===== src/rtl/cpu_ctrl_pkg.sv =====
// cpu_ctrl_pkg: shared encodings for the multicycle CPU control FSM.
// Holds state encodings, instruction decode constants, ALU op codes, datapath
// mux select values and exception vector selects used by cpu_ctrl_fsm.
package cpu_ctrl_pkg;

  // FSM states; the encoding is also exported on the State debug port.
  typedef enum logic [3:0] {
    ST_RESET   = 4'd0,
    ST_FETCH   = 4'd1,
    ST_DECODE  = 4'd2,
    ST_R_EXEC  = 4'd3,
    ST_WB_R    = 4'd4,
    ST_I_EXEC  = 4'd5,
    ST_WB_I    = 4'd6,
    ST_BRANCH  = 4'd7,
    ST_JUMP    = 4'd8,
    ST_EXC_EPC = 4'd9,
    ST_EXC_RD  = 4'd10,
    ST_EXC_PC  = 4'd11
  } state_t;

  // Opcodes (IR[31:26])
  localparam logic [5:0] OP_RTYPE = 6'h00;
  localparam logic [5:0] OP_J     = 6'h02;
  localparam logic [5:0] OP_BEQ   = 6'h04;
  localparam logic [5:0] OP_BNE   = 6'h05;
  localparam logic [5:0] OP_ADDI  = 6'h08;

  // R-type funct codes (IR[5:0])
  localparam logic [5:0] FN_ADD = 6'h20;
  localparam logic [5:0] FN_SUB = 6'h22;
  localparam logic [5:0] FN_AND = 6'h24;

  // ula32 operation codes
  localparam logic [2:0] ALU_NOP = 3'b000;
  localparam logic [2:0] ALU_ADD = 3'b001;
  localparam logic [2:0] ALU_SUB = 3'b010;
  localparam logic [2:0] ALU_AND = 3'b011;
  localparam logic [2:0] ALU_CMP = 3'b111;

  // Memory address select
  localparam logic [2:0] IORD_PC     = 3'd0;
  localparam logic [2:0] IORD_RES    = 3'd1;
  localparam logic [2:0] IORD_ALUOUT = 3'd2;
  localparam logic [2:0] IORD_EXC    = 3'd3;
  localparam logic [2:0] IORD_A      = 3'd4;
  localparam logic [2:0] IORD_B      = 3'd5;

  // ALU operand selects
  localparam logic [1:0] SRCA_PC  = 2'd0;
  localparam logic [1:0] SRCA_A   = 2'd1;
  localparam logic [1:0] SRCA_MDR = 2'd2;

  localparam logic [1:0] SRCB_B        = 2'd0;
  localparam logic [1:0] SRCB_FOUR     = 2'd1;
  localparam logic [1:0] SRCB_SEXT     = 2'd2;
  localparam logic [1:0] SRCB_SEXT_SH2 = 2'd3;

  // Register file destination select
  localparam logic [1:0] REGDST_RT = 2'd0;
  localparam logic [1:0] REGDST_RD = 2'd1;

  // PC source select
  localparam logic [2:0] PCSRC_RES    = 3'd0;
  localparam logic [2:0] PCSRC_ALUOUT = 3'd1;
  localparam logic [2:0] PCSRC_JUMP   = 3'd2;
  localparam logic [2:0] PCSRC_MDR    = 3'd4;
  localparam logic [2:0] PCSRC_EPC    = 3'd5;

  // Exception vector selects: the datapath maps these to vector bytes
  // 253 (invalid opcode) and 254 (overflow).
  localparam int EXC_SEL_INVALID = 0;
  localparam int EXC_SEL_OVF     = 1;

  // States that issue a memory read and therefore hold for MEM_WAIT cycles.
  function automatic logic is_read_state(input state_t s);
    return (s == ST_FETCH) || (s == ST_EXC_RD);
  endfunction

endpackage


===== src/rtl/ctrl_wait_cnt.sv =====
// ctrl_wait_cnt: 3-bit memory wait down-counter shared by the read states.
// Ports: clk, rst_n (async active-low), load/load_val (restart count),
//        dec (count down while > 0), done (count has reached zero).
module ctrl_wait_cnt (
  input  logic       clk,
  input  logic       rst_n,
  input  logic       load,
  input  logic [2:0] load_val,
  input  logic       dec,
  output logic       done
);

  logic [2:0] cnt_q;

  always_ff @(posedge clk or negedge rst_n) begin
    if (!rst_n) begin
      cnt_q <= 3'd0;
    end else if (load) begin
      cnt_q <= load_val;
    end else if (dec && (cnt_q != 3'd0)) begin
      cnt_q <= cnt_q - 3'd1;
    end
  end

  assign done = (cnt_q == 3'd0);

endmodule


===== src/rtl/cpu_ctrl_fsm.sv =====
// cpu_ctrl_fsm: multicycle control FSM for the single-bus CPU datapath.
// Inputs: clk, reset (async active-low), OPCODE/FUNCT from IR, Eq/Ofw ALU flags.
// Outputs: every datapath mux select / write enable, Excpt_Sel, State (debug).
// Optional macro CTRL_OVF_TRAP_EN: when defined, ADD/SUB/ADDI overflow traps
// through the overflow vector; when undefined Ofw is ignored.
module cpu_ctrl_fsm
  import cpu_ctrl_pkg::*;
#(
  parameter int MEM_WAIT  = 2,  // memory read latency, legal 1..7
  parameter int EXC_VEC_W = 1
) (
  input  logic                 clk,
  input  logic                 reset,
  input  logic [5:0]           OPCODE,
  input  logic [5:0]           FUNCT,
  input  logic                 Eq,
  input  logic                 Ofw,
  output logic                 PC_Write,
  output logic [2:0]           IorD,
  output logic                 MEM_write_or_read,
  output logic                 IR_Write,
  output logic [1:0]           RegDst,
  output logic                 RegWrite,
  output logic                 AB_Write,
  output logic [1:0]           ALUSrcA,
  output logic [1:0]           ALUSrcB,
  output logic [2:0]           ALUCtrl,
  output logic                 ALUOutCtrl,
  output logic [2:0]           PCSource,
  output logic [3:0]           DataSrc,
  output logic                 EPC_Write,
  output logic                 MDR_Write,
  output logic [EXC_VEC_W-1:0] Excpt_Sel,
  output logic [3:0]           State
);

  // Counter runs MEM_WAIT-1 .. 0, so the read state's last cycle is done=1.
  localparam logic [2:0] WAIT_LOAD = 3'(MEM_WAIT - 1);

  state_t               state_q, state_d;
  logic [EXC_VEC_W-1:0] exc_sel_q, exc_sel_d, exc_new;
  logic                 cnt_load, cnt_done;
  logic                 ovf_trap;

`ifdef CTRL_OVF_TRAP_EN
  assign ovf_trap = Ofw;
`else
  logic unused_ofw;
  assign unused_ofw = Ofw;
  assign ovf_trap   = 1'b0;
`endif

  // Restart the wait count whenever a read state is newly entered.
  assign cnt_load = is_read_state(state_d) && (state_d != state_q);

  ctrl_wait_cnt u_wait_cnt (
    .clk      (clk),
    .rst_n    (reset),
    .load     (cnt_load),
    .load_val (WAIT_LOAD),
    .dec      (is_read_state(state_q)),
    .done     (cnt_done)
  );

  always_ff @(posedge clk or negedge reset) begin
    if (!reset) begin
      state_q   <= ST_RESET;
      exc_sel_q <= '0;
    end else begin
      state_q   <= state_d;
      exc_sel_q <= exc_sel_d;
    end
  end

  // Next state and Moore outputs (plus the Mealy branch PC_Write).
  always_comb begin
    state_d    = state_q;
    exc_new    = EXC_VEC_W'(EXC_SEL_INVALID);
    PC_Write   = 1'b0;
    IorD       = IORD_PC;
    IR_Write   = 1'b0;
    RegDst     = REGDST_RT;
    RegWrite   = 1'b0;
    AB_Write   = 1'b0;
    ALUSrcA    = SRCA_PC;
    ALUSrcB    = SRCB_B;
    ALUCtrl    = ALU_NOP;
    ALUOutCtrl = 1'b0;
    PCSource   = PCSRC_RES;
    EPC_Write  = 1'b0;
    MDR_Write  = 1'b0;

    case (state_q)
      ST_RESET: state_d = ST_FETCH;

      ST_FETCH: begin
        IorD    = IORD_PC;
        ALUSrcA = SRCA_PC;
        ALUSrcB = SRCB_FOUR;
        ALUCtrl = ALU_ADD;
        if (cnt_done) begin
          PC_Write = 1'b1;
          PCSource = PCSRC_RES;
          IR_Write = 1'b1;
          state_d  = ST_DECODE;
        end
      end

      ST_DECODE: begin
        // Speculatively compute the branch target into ALUOut.
        AB_Write   = 1'b1;
        ALUSrcA    = SRCA_PC;
        ALUSrcB    = SRCB_SEXT_SH2;
        ALUCtrl    = ALU_ADD;
        ALUOutCtrl = 1'b1;
        case (OPCODE)
          OP_RTYPE:       state_d = ST_R_EXEC;
          OP_ADDI:        state_d = ST_I_EXEC;
          OP_BEQ, OP_BNE: state_d = ST_BRANCH;
          OP_J:           state_d = ST_JUMP;
          default:        state_d = ST_EXC_EPC;
        endcase
      end

      ST_R_EXEC: begin
        ALUSrcA    = SRCA_A;
        ALUSrcB    = SRCB_B;
        ALUOutCtrl = 1'b1;
        state_d    = ST_WB_R;
        case (FUNCT)
          FN_ADD:  ALUCtrl = ALU_ADD;
          FN_SUB:  ALUCtrl = ALU_SUB;
          FN_AND:  ALUCtrl = ALU_AND;
          default: state_d = ST_EXC_EPC;
        endcase
        if (ovf_trap && ((FUNCT == FN_ADD) || (FUNCT == FN_SUB))) begin
          state_d = ST_EXC_EPC;
          exc_new = EXC_VEC_W'(EXC_SEL_OVF);
        end
      end

      ST_WB_R: begin
        RegDst   = REGDST_RD;
        RegWrite = 1'b1;
        state_d  = ST_FETCH;
      end

      ST_I_EXEC: begin
        ALUSrcA    = SRCA_A;
        ALUSrcB    = SRCB_SEXT;
        ALUCtrl    = ALU_ADD;
        ALUOutCtrl = 1'b1;
        if (ovf_trap) begin
          state_d = ST_EXC_EPC;
          exc_new = EXC_VEC_W'(EXC_SEL_OVF);
        end else begin
          state_d = ST_WB_I;
        end
      end

      ST_WB_I: begin
        RegDst   = REGDST_RT;
        RegWrite = 1'b1;
        state_d  = ST_FETCH;
      end

      ST_BRANCH: begin
        // ALUOut keeps the target computed in decode; IR still holds OPCODE.
        ALUSrcA  = SRCA_A;
        ALUSrcB  = SRCB_B;
        ALUCtrl  = ALU_CMP;
        PCSource = PCSRC_ALUOUT;
        PC_Write = (OPCODE == OP_BNE) ? !Eq : Eq;
        state_d  = ST_FETCH;
      end

      ST_JUMP: begin
        PC_Write = 1'b1;
        PCSource = PCSRC_JUMP;
        state_d  = ST_FETCH;
      end

      ST_EXC_EPC: begin
        // PC was already advanced by fetch; EPC gets PC-4.
        ALUSrcA   = SRCA_PC;
        ALUSrcB   = SRCB_FOUR;
        ALUCtrl   = ALU_SUB;
        EPC_Write = 1'b1;
        state_d   = ST_EXC_RD;
      end

      ST_EXC_RD: begin
        IorD = IORD_EXC;
        if (cnt_done) begin
          MDR_Write = 1'b1;
          state_d   = ST_EXC_PC;
        end
      end

      ST_EXC_PC: begin
        PC_Write = 1'b1;
        PCSource = PCSRC_MDR;
        state_d  = ST_FETCH;
      end

      default: state_d = ST_RESET;
    endcase
  end

  // Exception select: captured on entry to EXC_EPC, held through EXC_PC.
  always_comb begin
    exc_sel_d = '0;
    case (state_d)
      ST_EXC_EPC:           exc_sel_d = (state_q == ST_EXC_EPC) ? exc_sel_q : exc_new;
      ST_EXC_RD, ST_EXC_PC: exc_sel_d = exc_sel_q;
      default:              exc_sel_d = '0;
    endcase
  end

  assign MEM_write_or_read = 1'b0;
  assign DataSrc           = 4'd0;
  assign Excpt_Sel         = exc_sel_q;
  assign State             = state_q;

endmodule


===== config.mk =====
export PLATFORM = asap7
export DESIGN_NAME = cpu_ctrl_fsm
export DESIGN_NICKNAME = d
export VERILOG_FILES = /design/src/rtl/cpu_ctrl_pkg.sv /design/src/rtl/ctrl_wait_cnt.sv /design/src/rtl/cpu_ctrl_fsm.sv
export SDC_FILE = /design/constraint.sdc
export NUM_CORES = 1
export LEC_CHECK = 0
export ABC_CLOCK_PERIOD_IN_PS = 423
export BUFFER_PORTS_ARGS = -buffer_cell BUFx2_ASAP7_75t_R
export CORE_UTILIZATION = 50
export CORNER = BC
export CTS_CLUSTER_SIZE = 20
export DETAILED_ROUTE_END_ITERATION = 12
export GPL_ROUTABILITY_DRIVEN = 0
export PLACE_DENSITY = 0.85
export SLEW_MARGIN = 20
export SYNTH_ARGS = -nofsm -noshare
export SYNTH_HDL_FRONTEND = slang
export SYNTH_SLANG_ARGS = --single-unit

===== constraint.sdc =====
# times in ps, capacitances in fF
create_clock -name clk -period 423 [get_ports clk]
set_input_delay 63.45 -clock clk [delete_from_list [all_inputs] [get_ports clk]]
set_output_delay 63.45 -clock clk [all_outputs]
set_load 3 [all_outputs]

==> results of run 1 <==
## layout by cell type (no fill, tap or decap), types with 6 or more instances in the layout
master and instances:
TIEHIx1 7, AND2x2 8, BUFx2 41, AO21x1 8, INVx1 12, OR3x1 6, AND3x1 7, TIELOx1 9
DFFASRHQNx1 7
## final timing paths
| kind | endpoint | slack (ps) |
|---|---|---|
| max | ALUCtrl[1] | 142 |
| min | u_wait_cnt.cnt_q[2] | 30 |
| max reg2reg | u_wait_cnt.cnt_q[2] | 201 |
| min reg2reg | u_wait_cnt.cnt_q[2] | 40 |
| max in group asynchronous | u_wait_cnt.cnt_q[1] | 380 |
| min in group clk | u_wait_cnt.cnt_q[2] | 40 |
## where the power goes
group	switching, mW	internal [mW]	leakage, nW
Sequential	0.0224	0.0315	0.771
Clock	0.00914	0.0124	0.174
Combinational	0.106	0.0956	7.49
Total	0.138	0.140	8.44
## registers in the layout, indices dropped and copies added, names as in the netlist
name              count
State                 4
u_wait_cnt.cnt_q      3
## cell type report
cell class	count	area (sq um)
multi-input combinational	70	7.29
fill	129	6.87
timing repair buffer	37	2.70
sequential	7	2.65
tap	34	0.991
inverter	16	0.816
tie	16	0.700
clock buffer	4	0.292
## critical path, cell delays in order, from the launching register on
cell and delay (ps):
DFFASRHQNx1 67, INVx4 22, NAND2x1 13, OR4x1 38, OA211x2 25, INVx1 6
BUFx2 16
## cell families (layout without fill, tap and decap cells)
family	count (synthesis)	count (layout)	synth area share, %
buffers and inverters	32	57	17.3
AND/OR/NAND/NOR	41	41	31.5
AO/OA/AOI/OAI	26	26	24.6
flip-flops	7	7	21.9
other	2	16	0.721
XOR/XNOR	3	3	3.97
## routing by layer
metal  share of wire [%]  vias to the layer above
M2                    32                      554
M4                    11                       29
M7                     0                        -
M3                    49                       95
M6                     0                        0
M1                     -                      438
M5                   7.4                        0
==> impl_metrics.py, run 1 <==
metrics = {
    "drt": {
        "dr_total_vias": 1116,
        "via_per_inst": 6.07,
        "drtPass1Iterations": 3,
        "wl_m3_microns": 139,
        "wirelength_microns": 284,
        "remaining_drc_errors": 0,
        "m2_length_microns": 91,
        "wl_per_cell_microns": 1.54,
        "wl_m4_microns": 31,
        "drt_iter0_markers": 7,
        "ant_nets": 0,
    },
    "timing": {
        "slew_violations": 0,
        "fin_crit_sh_pct": 66.5,
        "rsz0062_at_grt": "false",
        "tightest_slew_ps": 83.7,
        "period_needed_ps": 281,
        "hold_slack_ps": 30.5,
        "finClkSkew_ps": 1.47,
        "finalWorstSetupSlack_ps": 142,
        "finalHoldViolCount": 0,
        "finalSetupViolCount": 0,
        "relSlewSlack_pct": 73.8,
        "tns_ps": 0,
        "max_freq_ghz": 3.56,
    },
    "power_and_ir_drop": {
        "irDropWorstVdd_v": 0.00736,
        "leakage_nw": 8.44,
        "totalPowerFinal_mw": 0.277,
        "power_density_nw_per_um2": 18000,
    },
    "cts": {
        "clock_sinks": 7,
        "cts-resized-gates": 0,
        "clock_path_buffers": 2,
        "h-tree-depth": 1,
        "cts_tree": "built",
        "holdBufCountCts": 0,
        "path_clk_slew_ps": 11,
        "cts-root-buf": "BUFx2",
        "cts_buffers": 3,
        "clock_latency_ps": 28,
        "cts_setup_buffers": 0,
    },
    "flow_run": {
        "cap_viol_max_count": 0,
    },
    "global_routing": {
        "top_usage_layer": "M2",
        "grt_pass1_wl_microns": 460,
        "grt_usage_pct": 7.32,
        "grt_max_degree": 16,
        "grt_pass1_vias": 1118,
        "gr-usage-m4_pct": 3.34,
        "m3_usage_pct": 14.0,
        "grt_use_m2_pct": 14.4,
        "grt_overflow": 0,
    },
    "synthesis": {
        "synthCells": 111,
        "ys.flop_type": "DFFASRHQNx1",
        "yosys_warnings": 1,
        "synth.avg_cell_area_sq_um": 0.109,
        "synth-async-reset-ratio_pct": 100,
        "yosysMostFrequentCell": "BUFx2",
        "synth.top_cell.area_share_pct": 21.9,
        "synthTopCellsByCount": "BUFx2 (14), INVx1 (12), AND2x2 (8), AO21x1 (8)",
        "synth_top_cell_by_area": "DFFASRHQNx1",
        "yosysUniqueCellTypes": 33,
        "synth_area_leaders": "DFFASRHQNx1 (22%), BUFx2 (8.4%), AND2x2 (5.8%), AO21x1 (5.8%), AND3x1 (5.0%)",
        "syn_area_sq_um": 12.1,
        "seq_area_frac_synth_pct": 21.9,
        "ys_ff_latch": 7,
    },
    "layout": {
        "postLayoutCoreUtil_pct": 69.2,
        "stdcell_area_sq_um": 15.4,
        "diodes": 0,
        "drive_gt1_share_pct": 44.0,
        "layoutNonFillerInstCount": 184,
        "fin_nets": 167,
        "syn_to_final_growth_pct": 27.3,
    },
    "worst_setup_path": {
        "arrival_ps": 218,
        "reg2reg_depth": 7,
        "cp_max_fo": 12,
        "cp-end-kind": "output pin",
        "crit_path_start_kind": "register",
        "critPathKind": "reg -> out",
        "crit_start": "State[0]",
        "worstPathRequired_ps": 360,
        "reg2reg_from": "State[2]",
    },
    "floorplanning": {
        "core.rowCount": 17,
        "coreArea_sq_um": 22.3,
        "io_pins": 48,
        "die_w_microns": 6.93,
        "die_h_microns": 6.93,
        "start_util_pct": 54.4,
        "dieArea_sq_um": 48.0,
    },
    "placement": {
        "placed_area_sq_um": 15.1,
        "dp_hpwl_microns": 244,
        "post-place-ws_ps": 174,
        "dp_cells": 180,
        "io_buffers": 37,
    },
    "run_status": {
        "status": "finished clean",
    },
    "worst_hold_path": {
        "min_path_type": "in -> async",
    },
}
Power figures use the tool's default switching activity.
==> run 2: changes to the inputs <==
--- a/config.mk
+++ b/config.mk
@@ -5,14 +5,14 @@
 export SDC_FILE = /design/constraint.sdc
 export NUM_CORES = 1
 export LEC_CHECK = 0
-export ABC_CLOCK_PERIOD_IN_PS = 423
+export ABC_CLOCK_PERIOD_IN_PS = 290
 export BUFFER_PORTS_ARGS = -buffer_cell BUFx2_ASAP7_75t_R
-export CORE_UTILIZATION = 50
+export CORE_UTILIZATION = 47
 export CORNER = BC
 export CTS_CLUSTER_SIZE = 20
 export DETAILED_ROUTE_END_ITERATION = 12
 export GPL_ROUTABILITY_DRIVEN = 0
-export PLACE_DENSITY = 0.85
+export PLACE_DENSITY = 0.81
 export SLEW_MARGIN = 20
 export SYNTH_ARGS = -nofsm -noshare
 export SYNTH_HDL_FRONTEND = slang
==> constraint.sdc (replaced) <==
# times in ps, capacitances in fF
create_clock -name clk -period 290 [get_ports clk]
set_input_delay 43.5 -clock clk [delete_from_list [all_inputs] [get_ports clk]]
set_output_delay 43.5 -clock clk [all_outputs]
set_load 3 [all_outputs]
==> impl_metrics.py, run 2 (synthesized netlist as in run 1, its figures left out) <==
metrics = {
    "timing": {
        "max_freq_ghz": 3.83,
        "hold_slack_ps": 10.1,
        "period_needed_ps": 261,
        "fin_crit_sh_pct": 90.1,
        "slew_violations": 0,
        "finalHoldViolCount": 0,
        "finalWorstSetupSlack_ps": 28.7,
        "tightest_slew_ps": 83.3,
        "tns_ps": 0,
        "rsz0062_at_grt": "false",
        "finalSetupViolCount": 0,
        "finClkSkew_ps": 1.90,
        "relSlewSlack_pct": 74.0,
    },
    "drt": {
        "wl_per_cell_microns": 1.58,
        "drt_iter0_markers": 33,
        "remaining_drc_errors": 0,
        "wirelength_microns": 293,
        "dr_total_vias": 1136,
        "ant_nets": 0,
        "drtPass1Iterations": 2,
        "via_per_inst": 6.11,
    },
    "floorplanning": {
        "start_util_pct": 49.7,
        "die_h_microns": 7.08,
        "dieArea_sq_um": 50.1,
        "die_w_microns": 7.08,
        "coreArea_sq_um": 24.4,
        "io_pins": 48,
        "core.rowCount": 18,
    },
    "worst_setup_path": {
        "worstPathRequired_ps": 247,
        "crit_start": "State[0]",
        "cp_max_fo": 12,
        "reg2reg_depth": 7,
        "reg2reg_from": "State[2]",
        "arrival_ps": 218,
        "worstReg2RegEnd": "u_wait_cnt.cnt_q[2]",
        "critPathKind": "reg -> out",
        "crit_path_start_kind": "register",
        "r2r_slack_ps": 68,
        "cp-end-kind": "output pin",
    },
    "layout": {
        "syn_to_final_growth_pct": 27.8,
        "multi_input_area_sq_um": 7.29,
        "stdcell_area_sq_um": 15.5,
        "largest_reg_flops": 4,
        "drive_gt1_share_pct": 44.0,
        "final_cell_mix": "BUFx2 (41), INVx1 (12), TIELOx1 (9), AND2x2 (8), AO21x1 (8)",
        "fill_cells": 148,
        "layoutNonFillerInstCount": 186,
        "layout_commonest_cell": "BUFx2",
        "postLayoutCoreUtil_pct": 63.5,
        "diodes": 0,
        "fin_nets": 167,
        "seqCellArea_sq_um": 2.65,
    },
    "cts": {
        "h-tree-depth": 1,
        "cts_tree": "built",
        "cts_setup_buffers": 0,
        "clock_path_buffers": 2,
        "cts_buffers": 3,
        "clock_sinks": 7,
        "clock_latency_ps": 28,
        "path_clk_slew_ps": 12,
        "cts-resized-gates": 0,
        "cts-root-buf": "BUFx2",
        "holdBufCountCts": 0,
    },
    "global_routing": {
        "top_usage_layer": "M3",
        "grt_use_m2_pct": 13.0,
        "grt_usage_pct": 7.22,
        "m3_usage_pct": 14.6,
        "grt_max_degree": 16,
        "grt_overflow": 0,
        "grt_pass1_vias": 1109,
        "gr-usage-m4_pct": 3.42,
        "grt_pass1_wl_microns": 462,
    },
    "power_and_ir_drop": {
        "p_seq_share_pct": 19.4,
        "power_density_nw_per_um2": 26100,
        "switching_power_mw": 0.200,
        "p_clk_share_pct": 7.8,
        "totalPowerFinal_mw": 0.404,
        "internal_power_mw": 0.204,
        "p_comb_share_pct": 72.8,
        "irDropWorstVdd_v": 0.0111,
        "leakage_nw": 8.44,
        "swShare_pct": 49.6,
    },
    "flow_run": {
        "cap_viol_max_count": 0,
    },
    "placement": {
        "placed_area_sq_um": 15.2,
        "post-place-ws_ps": 60.5,
        "io_buffers": 37,
        "dp_hpwl_microns": 246,
        "dp_cells": 182,
    },
    "worst_hold_path": {
        "min_path_type": "in -> async",
    },
    "run_status": {
        "status": "finished clean",
    },
}
==> run 2: cell counts in the layout (fill, tap and decap cells not counted) <==
No cell type changed its count.
==> run 2: how the worst max path moves through the flow <==
stage | cells past startpoint | end | slack [ps]
after floorplan | 7 | ALUCtrl[1] | 84
after global placement | 6 | ALUCtrl[1] | 62
after detailed placement | 6 | ALUCtrl[1] | 60
after CTS | 6 | ALUCtrl[1] | 29
after global routing | 6 | ALUCtrl[1] | 22
final | 6 | ALUCtrl[1] | 29
==> run 2: per-layer routing <==
layer | up-vias | wire [microns]
M4 | 32 | 31
M2 | 586 | 91
M3 | 80 | 147
M7 | - | 0
M6 | 0 | 0
M5 | 0 | 23
M1 | 438 | -
==> run 2: layout make-up <==
cell class	count	share of cell area (%)
clock buffer	4	1.88
tap	36	6.77
inverter	16	5.27
sequential	7	17.1
multi-input combinational	70	47.0
tie	16	4.52
timing repair buffer	37	17.4
==> run 2: power by group through the flow <==
stage               registers (mW)  clock network [mW]  logic (mW)
finish                      0.0784              0.0316       0.294
global route                0.0803              0.0340       0.304
CTS                         0.0782              0.0322       0.294
detailed placement          0.0789                   0       0.293
global placement            0.0783                   0       0.291
floorplan                   0.0569                   0       0.264
==> run 2: worst max-delay path, stage by stage, from the launching register on <==
cell and delay, ps:
DFFASRHQNx1 67, INVx4 23, NAND2x1 12, OR4x1 38, OA211x2 25, INVx1 6, BUFx2 16
==> run 3: changes to the inputs <==
--- a/config.mk
+++ b/config.mk
@@ -7,8 +7,10 @@
 export LEC_CHECK = 0
 export ABC_CLOCK_PERIOD_IN_PS = 290
 export BUFFER_PORTS_ARGS = -buffer_cell BUFx2_ASAP7_75t_R
+export CORE_MARGIN = 2.5
 export CORE_UTILIZATION = 47
 export CORNER = BC
+export CTS_CLUSTER_DIAMETER = 25
 export CTS_CLUSTER_SIZE = 20
 export DETAILED_ROUTE_END_ITERATION = 12
 export GPL_ROUTABILITY_DRIVEN = 0
==> impl_metrics.py, run 3 (synthesized netlist as in run 1, its figures left out) <==
metrics = {
    "run_status": {
        "status": "finished clean",
    },
    "floorplanning": {
        "io_pins": 48,
        "die_h_microns": 10.1,
        "dieArea_sq_um": 102,
        "core.rowCount": 18,
        "coreArea_sq_um": 24.4,
        "start_util_pct": 49.7,
        "die_w_microns": 10.1,
    },
    "layout": {
        "fill_cells": 157,
        "final_cell_mix": "BUFx2 (41), INVx1 (12), TIELOx1 (9), AND2x2 (8), AO21x1 (8)",
        "layout_commonest_cell": "BUFx2",
        "diodes": 0,
        "fin_nets": 167,
        "syn_to_final_growth_pct": 27.8,
        "largest_reg_flops": 4,
        "drive_gt1_share_pct": 44.0,
    },
    "global_routing": {
        "grt_overflow": 0,
        "grt_usage_pct": 4.13,
        "grt_pass1_wl_microns": 541,
        "grt_max_degree": 16,
        "grt_pass1_vias": 1138,
    },
    "timing": {
        "relSlewSlack_pct": 73.5,
        "tns_ps": 0,
        "fin_crit_sh_pct": 89.7,
        "max_freq_ghz": 3.84,
        "period_needed_ps": 260,
        "tightest_slew_ps": 84.7,
        "rsz0062_at_grt": "false",
        "slew_violations": 0,
        "finalHoldViolCount": 0,
        "finClkSkew_ps": 1.10,
        "finalSetupViolCount": 0,
    },
    "cts": {
        "cts_tree": "built",
        "cts_setup_buffers": 0,
        "path_clk_slew_ps": 11,
        "holdBufCountCts": 0,
        "cts-root-buf": "BUFx2",
        "clock_sinks": 7,
        "h-tree-depth": 1,
        "clock_latency_ps": 27,
        "cts-resized-gates": 0,
        "cts_buffers": 3,
        "clock_path_buffers": 2,
    },
    "drt": {
        "drt_iter0_markers": 53,
        "wl_per_cell_microns": 1.87,
        "ant_nets": 0,
        "m2_length_microns": 99,
        "dr_total_vias": 1112,
        "wl_m4_microns": 74,
        "drtPass1Iterations": 2,
        "via_per_inst": 5.98,
        "wirelength_microns": 348,
        "wl_m3_microns": 149,
        "remaining_drc_errors": 0,
    },
    "worst_setup_path": {
        "arrival_ps": 217,
        "critPathKind": "reg -> out",
        "cp_max_fo": 13,
        "worstPathRequired_ps": 247,
        "cp-end-kind": "output pin",
        "crit_chain": "INVx1 > AND2x2 > AND3x1 > OR3x1 > AO21x1 > BUFx2",
        "path_buf_inv": 2,
        "crit_family": "flip-flops",
        "crit_slowest_cell": "DFFASRHQNx1",
        "max_stage_delay_ps": 70,
        "crit_path_start_kind": "register",
    },
    "placement": {
        "dp_hpwl_microns": 309,
        "io_buffers": 37,
    },
    "worst_hold_path": {
        "min_path_type": "in -> async",
    },
    "power_and_ir_drop": {
        "swShare_pct": 49.5,
        "p_clk_share_pct": 7.6,
        "irDropWorstVdd_v": 0.00843,
        "internal_power_mw": 0.204,
        "switching_power_mw": 0.199,
        "leakage_nw": 8.44,
        "p_seq_share_pct": 19.5,
        "totalPowerFinal_mw": 0.403,
        "power_density_nw_per_um2": 26000,
        "p_comb_share_pct": 72.8,
    },
    "flow_run": {
        "cap_viol_max_count": 0,
    },
}
==> run 3: cell counts in the layout (fill, tap and decap cells not counted) <==
No cell type changed its count.
==> run 3: path summary, 6_finish.rpt <==
path,from,to,cells after the start,slack [ps]
min,reset,u_wait_cnt.cnt_q[0],1,12
max in group asynchronous,reset,State[1],1,267
max reg2reg,State[2],u_wait_cnt.cnt_q[2],7,70
min reg2reg,u_wait_cnt.cnt_q[2],u_wait_cnt.cnt_q[2],1,40
min in group clk,u_wait_cnt.cnt_q[2],u_wait_cnt.cnt_q[2],1,40
max,State[1],PC_Write,6,30
==> run 3: worst reg2reg max path, stage by stage, from the launching register on <==
cell and delay, ps:
DFFASRHQNx1 69, INVx2 24, OR4x2 43, INVx4 9, AOI221x1 14, OA21x2 19, AO21x2 19, AOI21x1 8
==> run 3: power by group through the flow <==
stage	Clock [mW]	Sequential, mW	Combinational [mW]
after floorplan	0	0.0569	0.264
final	0.0308	0.0786	0.294
after global placement	0	0.0782	0.293
after CTS	0.0312	0.0788	0.297
after global routing	0.0326	0.0805	0.308
after detailed placement	0	0.0791	0.296
==> run 3: stage by stage <==
step	cells	hold WS, ps	utilization [%]	instance area (sq um)	setup slack, ps
after floorplan	125	26.6	-	12.7	83.6
after global placement	182	39.0	62.3	15.2	63.1
after detailed placement	182	39.6	62.3	15.2	61.0
after CTS	186	11.5	63.5	15.5	29.5
after global routing	186	11.7	63.5	15.5	22.9
final	186	11.9	63.5	15.5	29.8
==> run 3: routing by layer <==
metal,global-route usage [%],vias to the layer above
M6,0,0
M1,-,438
M2,6.68,564
M3,7.43,86
M7,0,-
M4,4.89,22
M5,1.62,2
==> run 3: layout make-up <==
type                            instances  area [sq um]  share of cell area [%]
Clock buffer                            4         0.292                    1.88
Inverter                               16         0.816                    5.27
Multi-Input combinational cell         70          7.29                    47.0
Sequential cell                         7          2.65                    17.1
Tap cell                               36          1.05                    6.77
Tie cell                               16         0.700                    4.52
Timing Repair Buffer                   37          2.70                    17.4
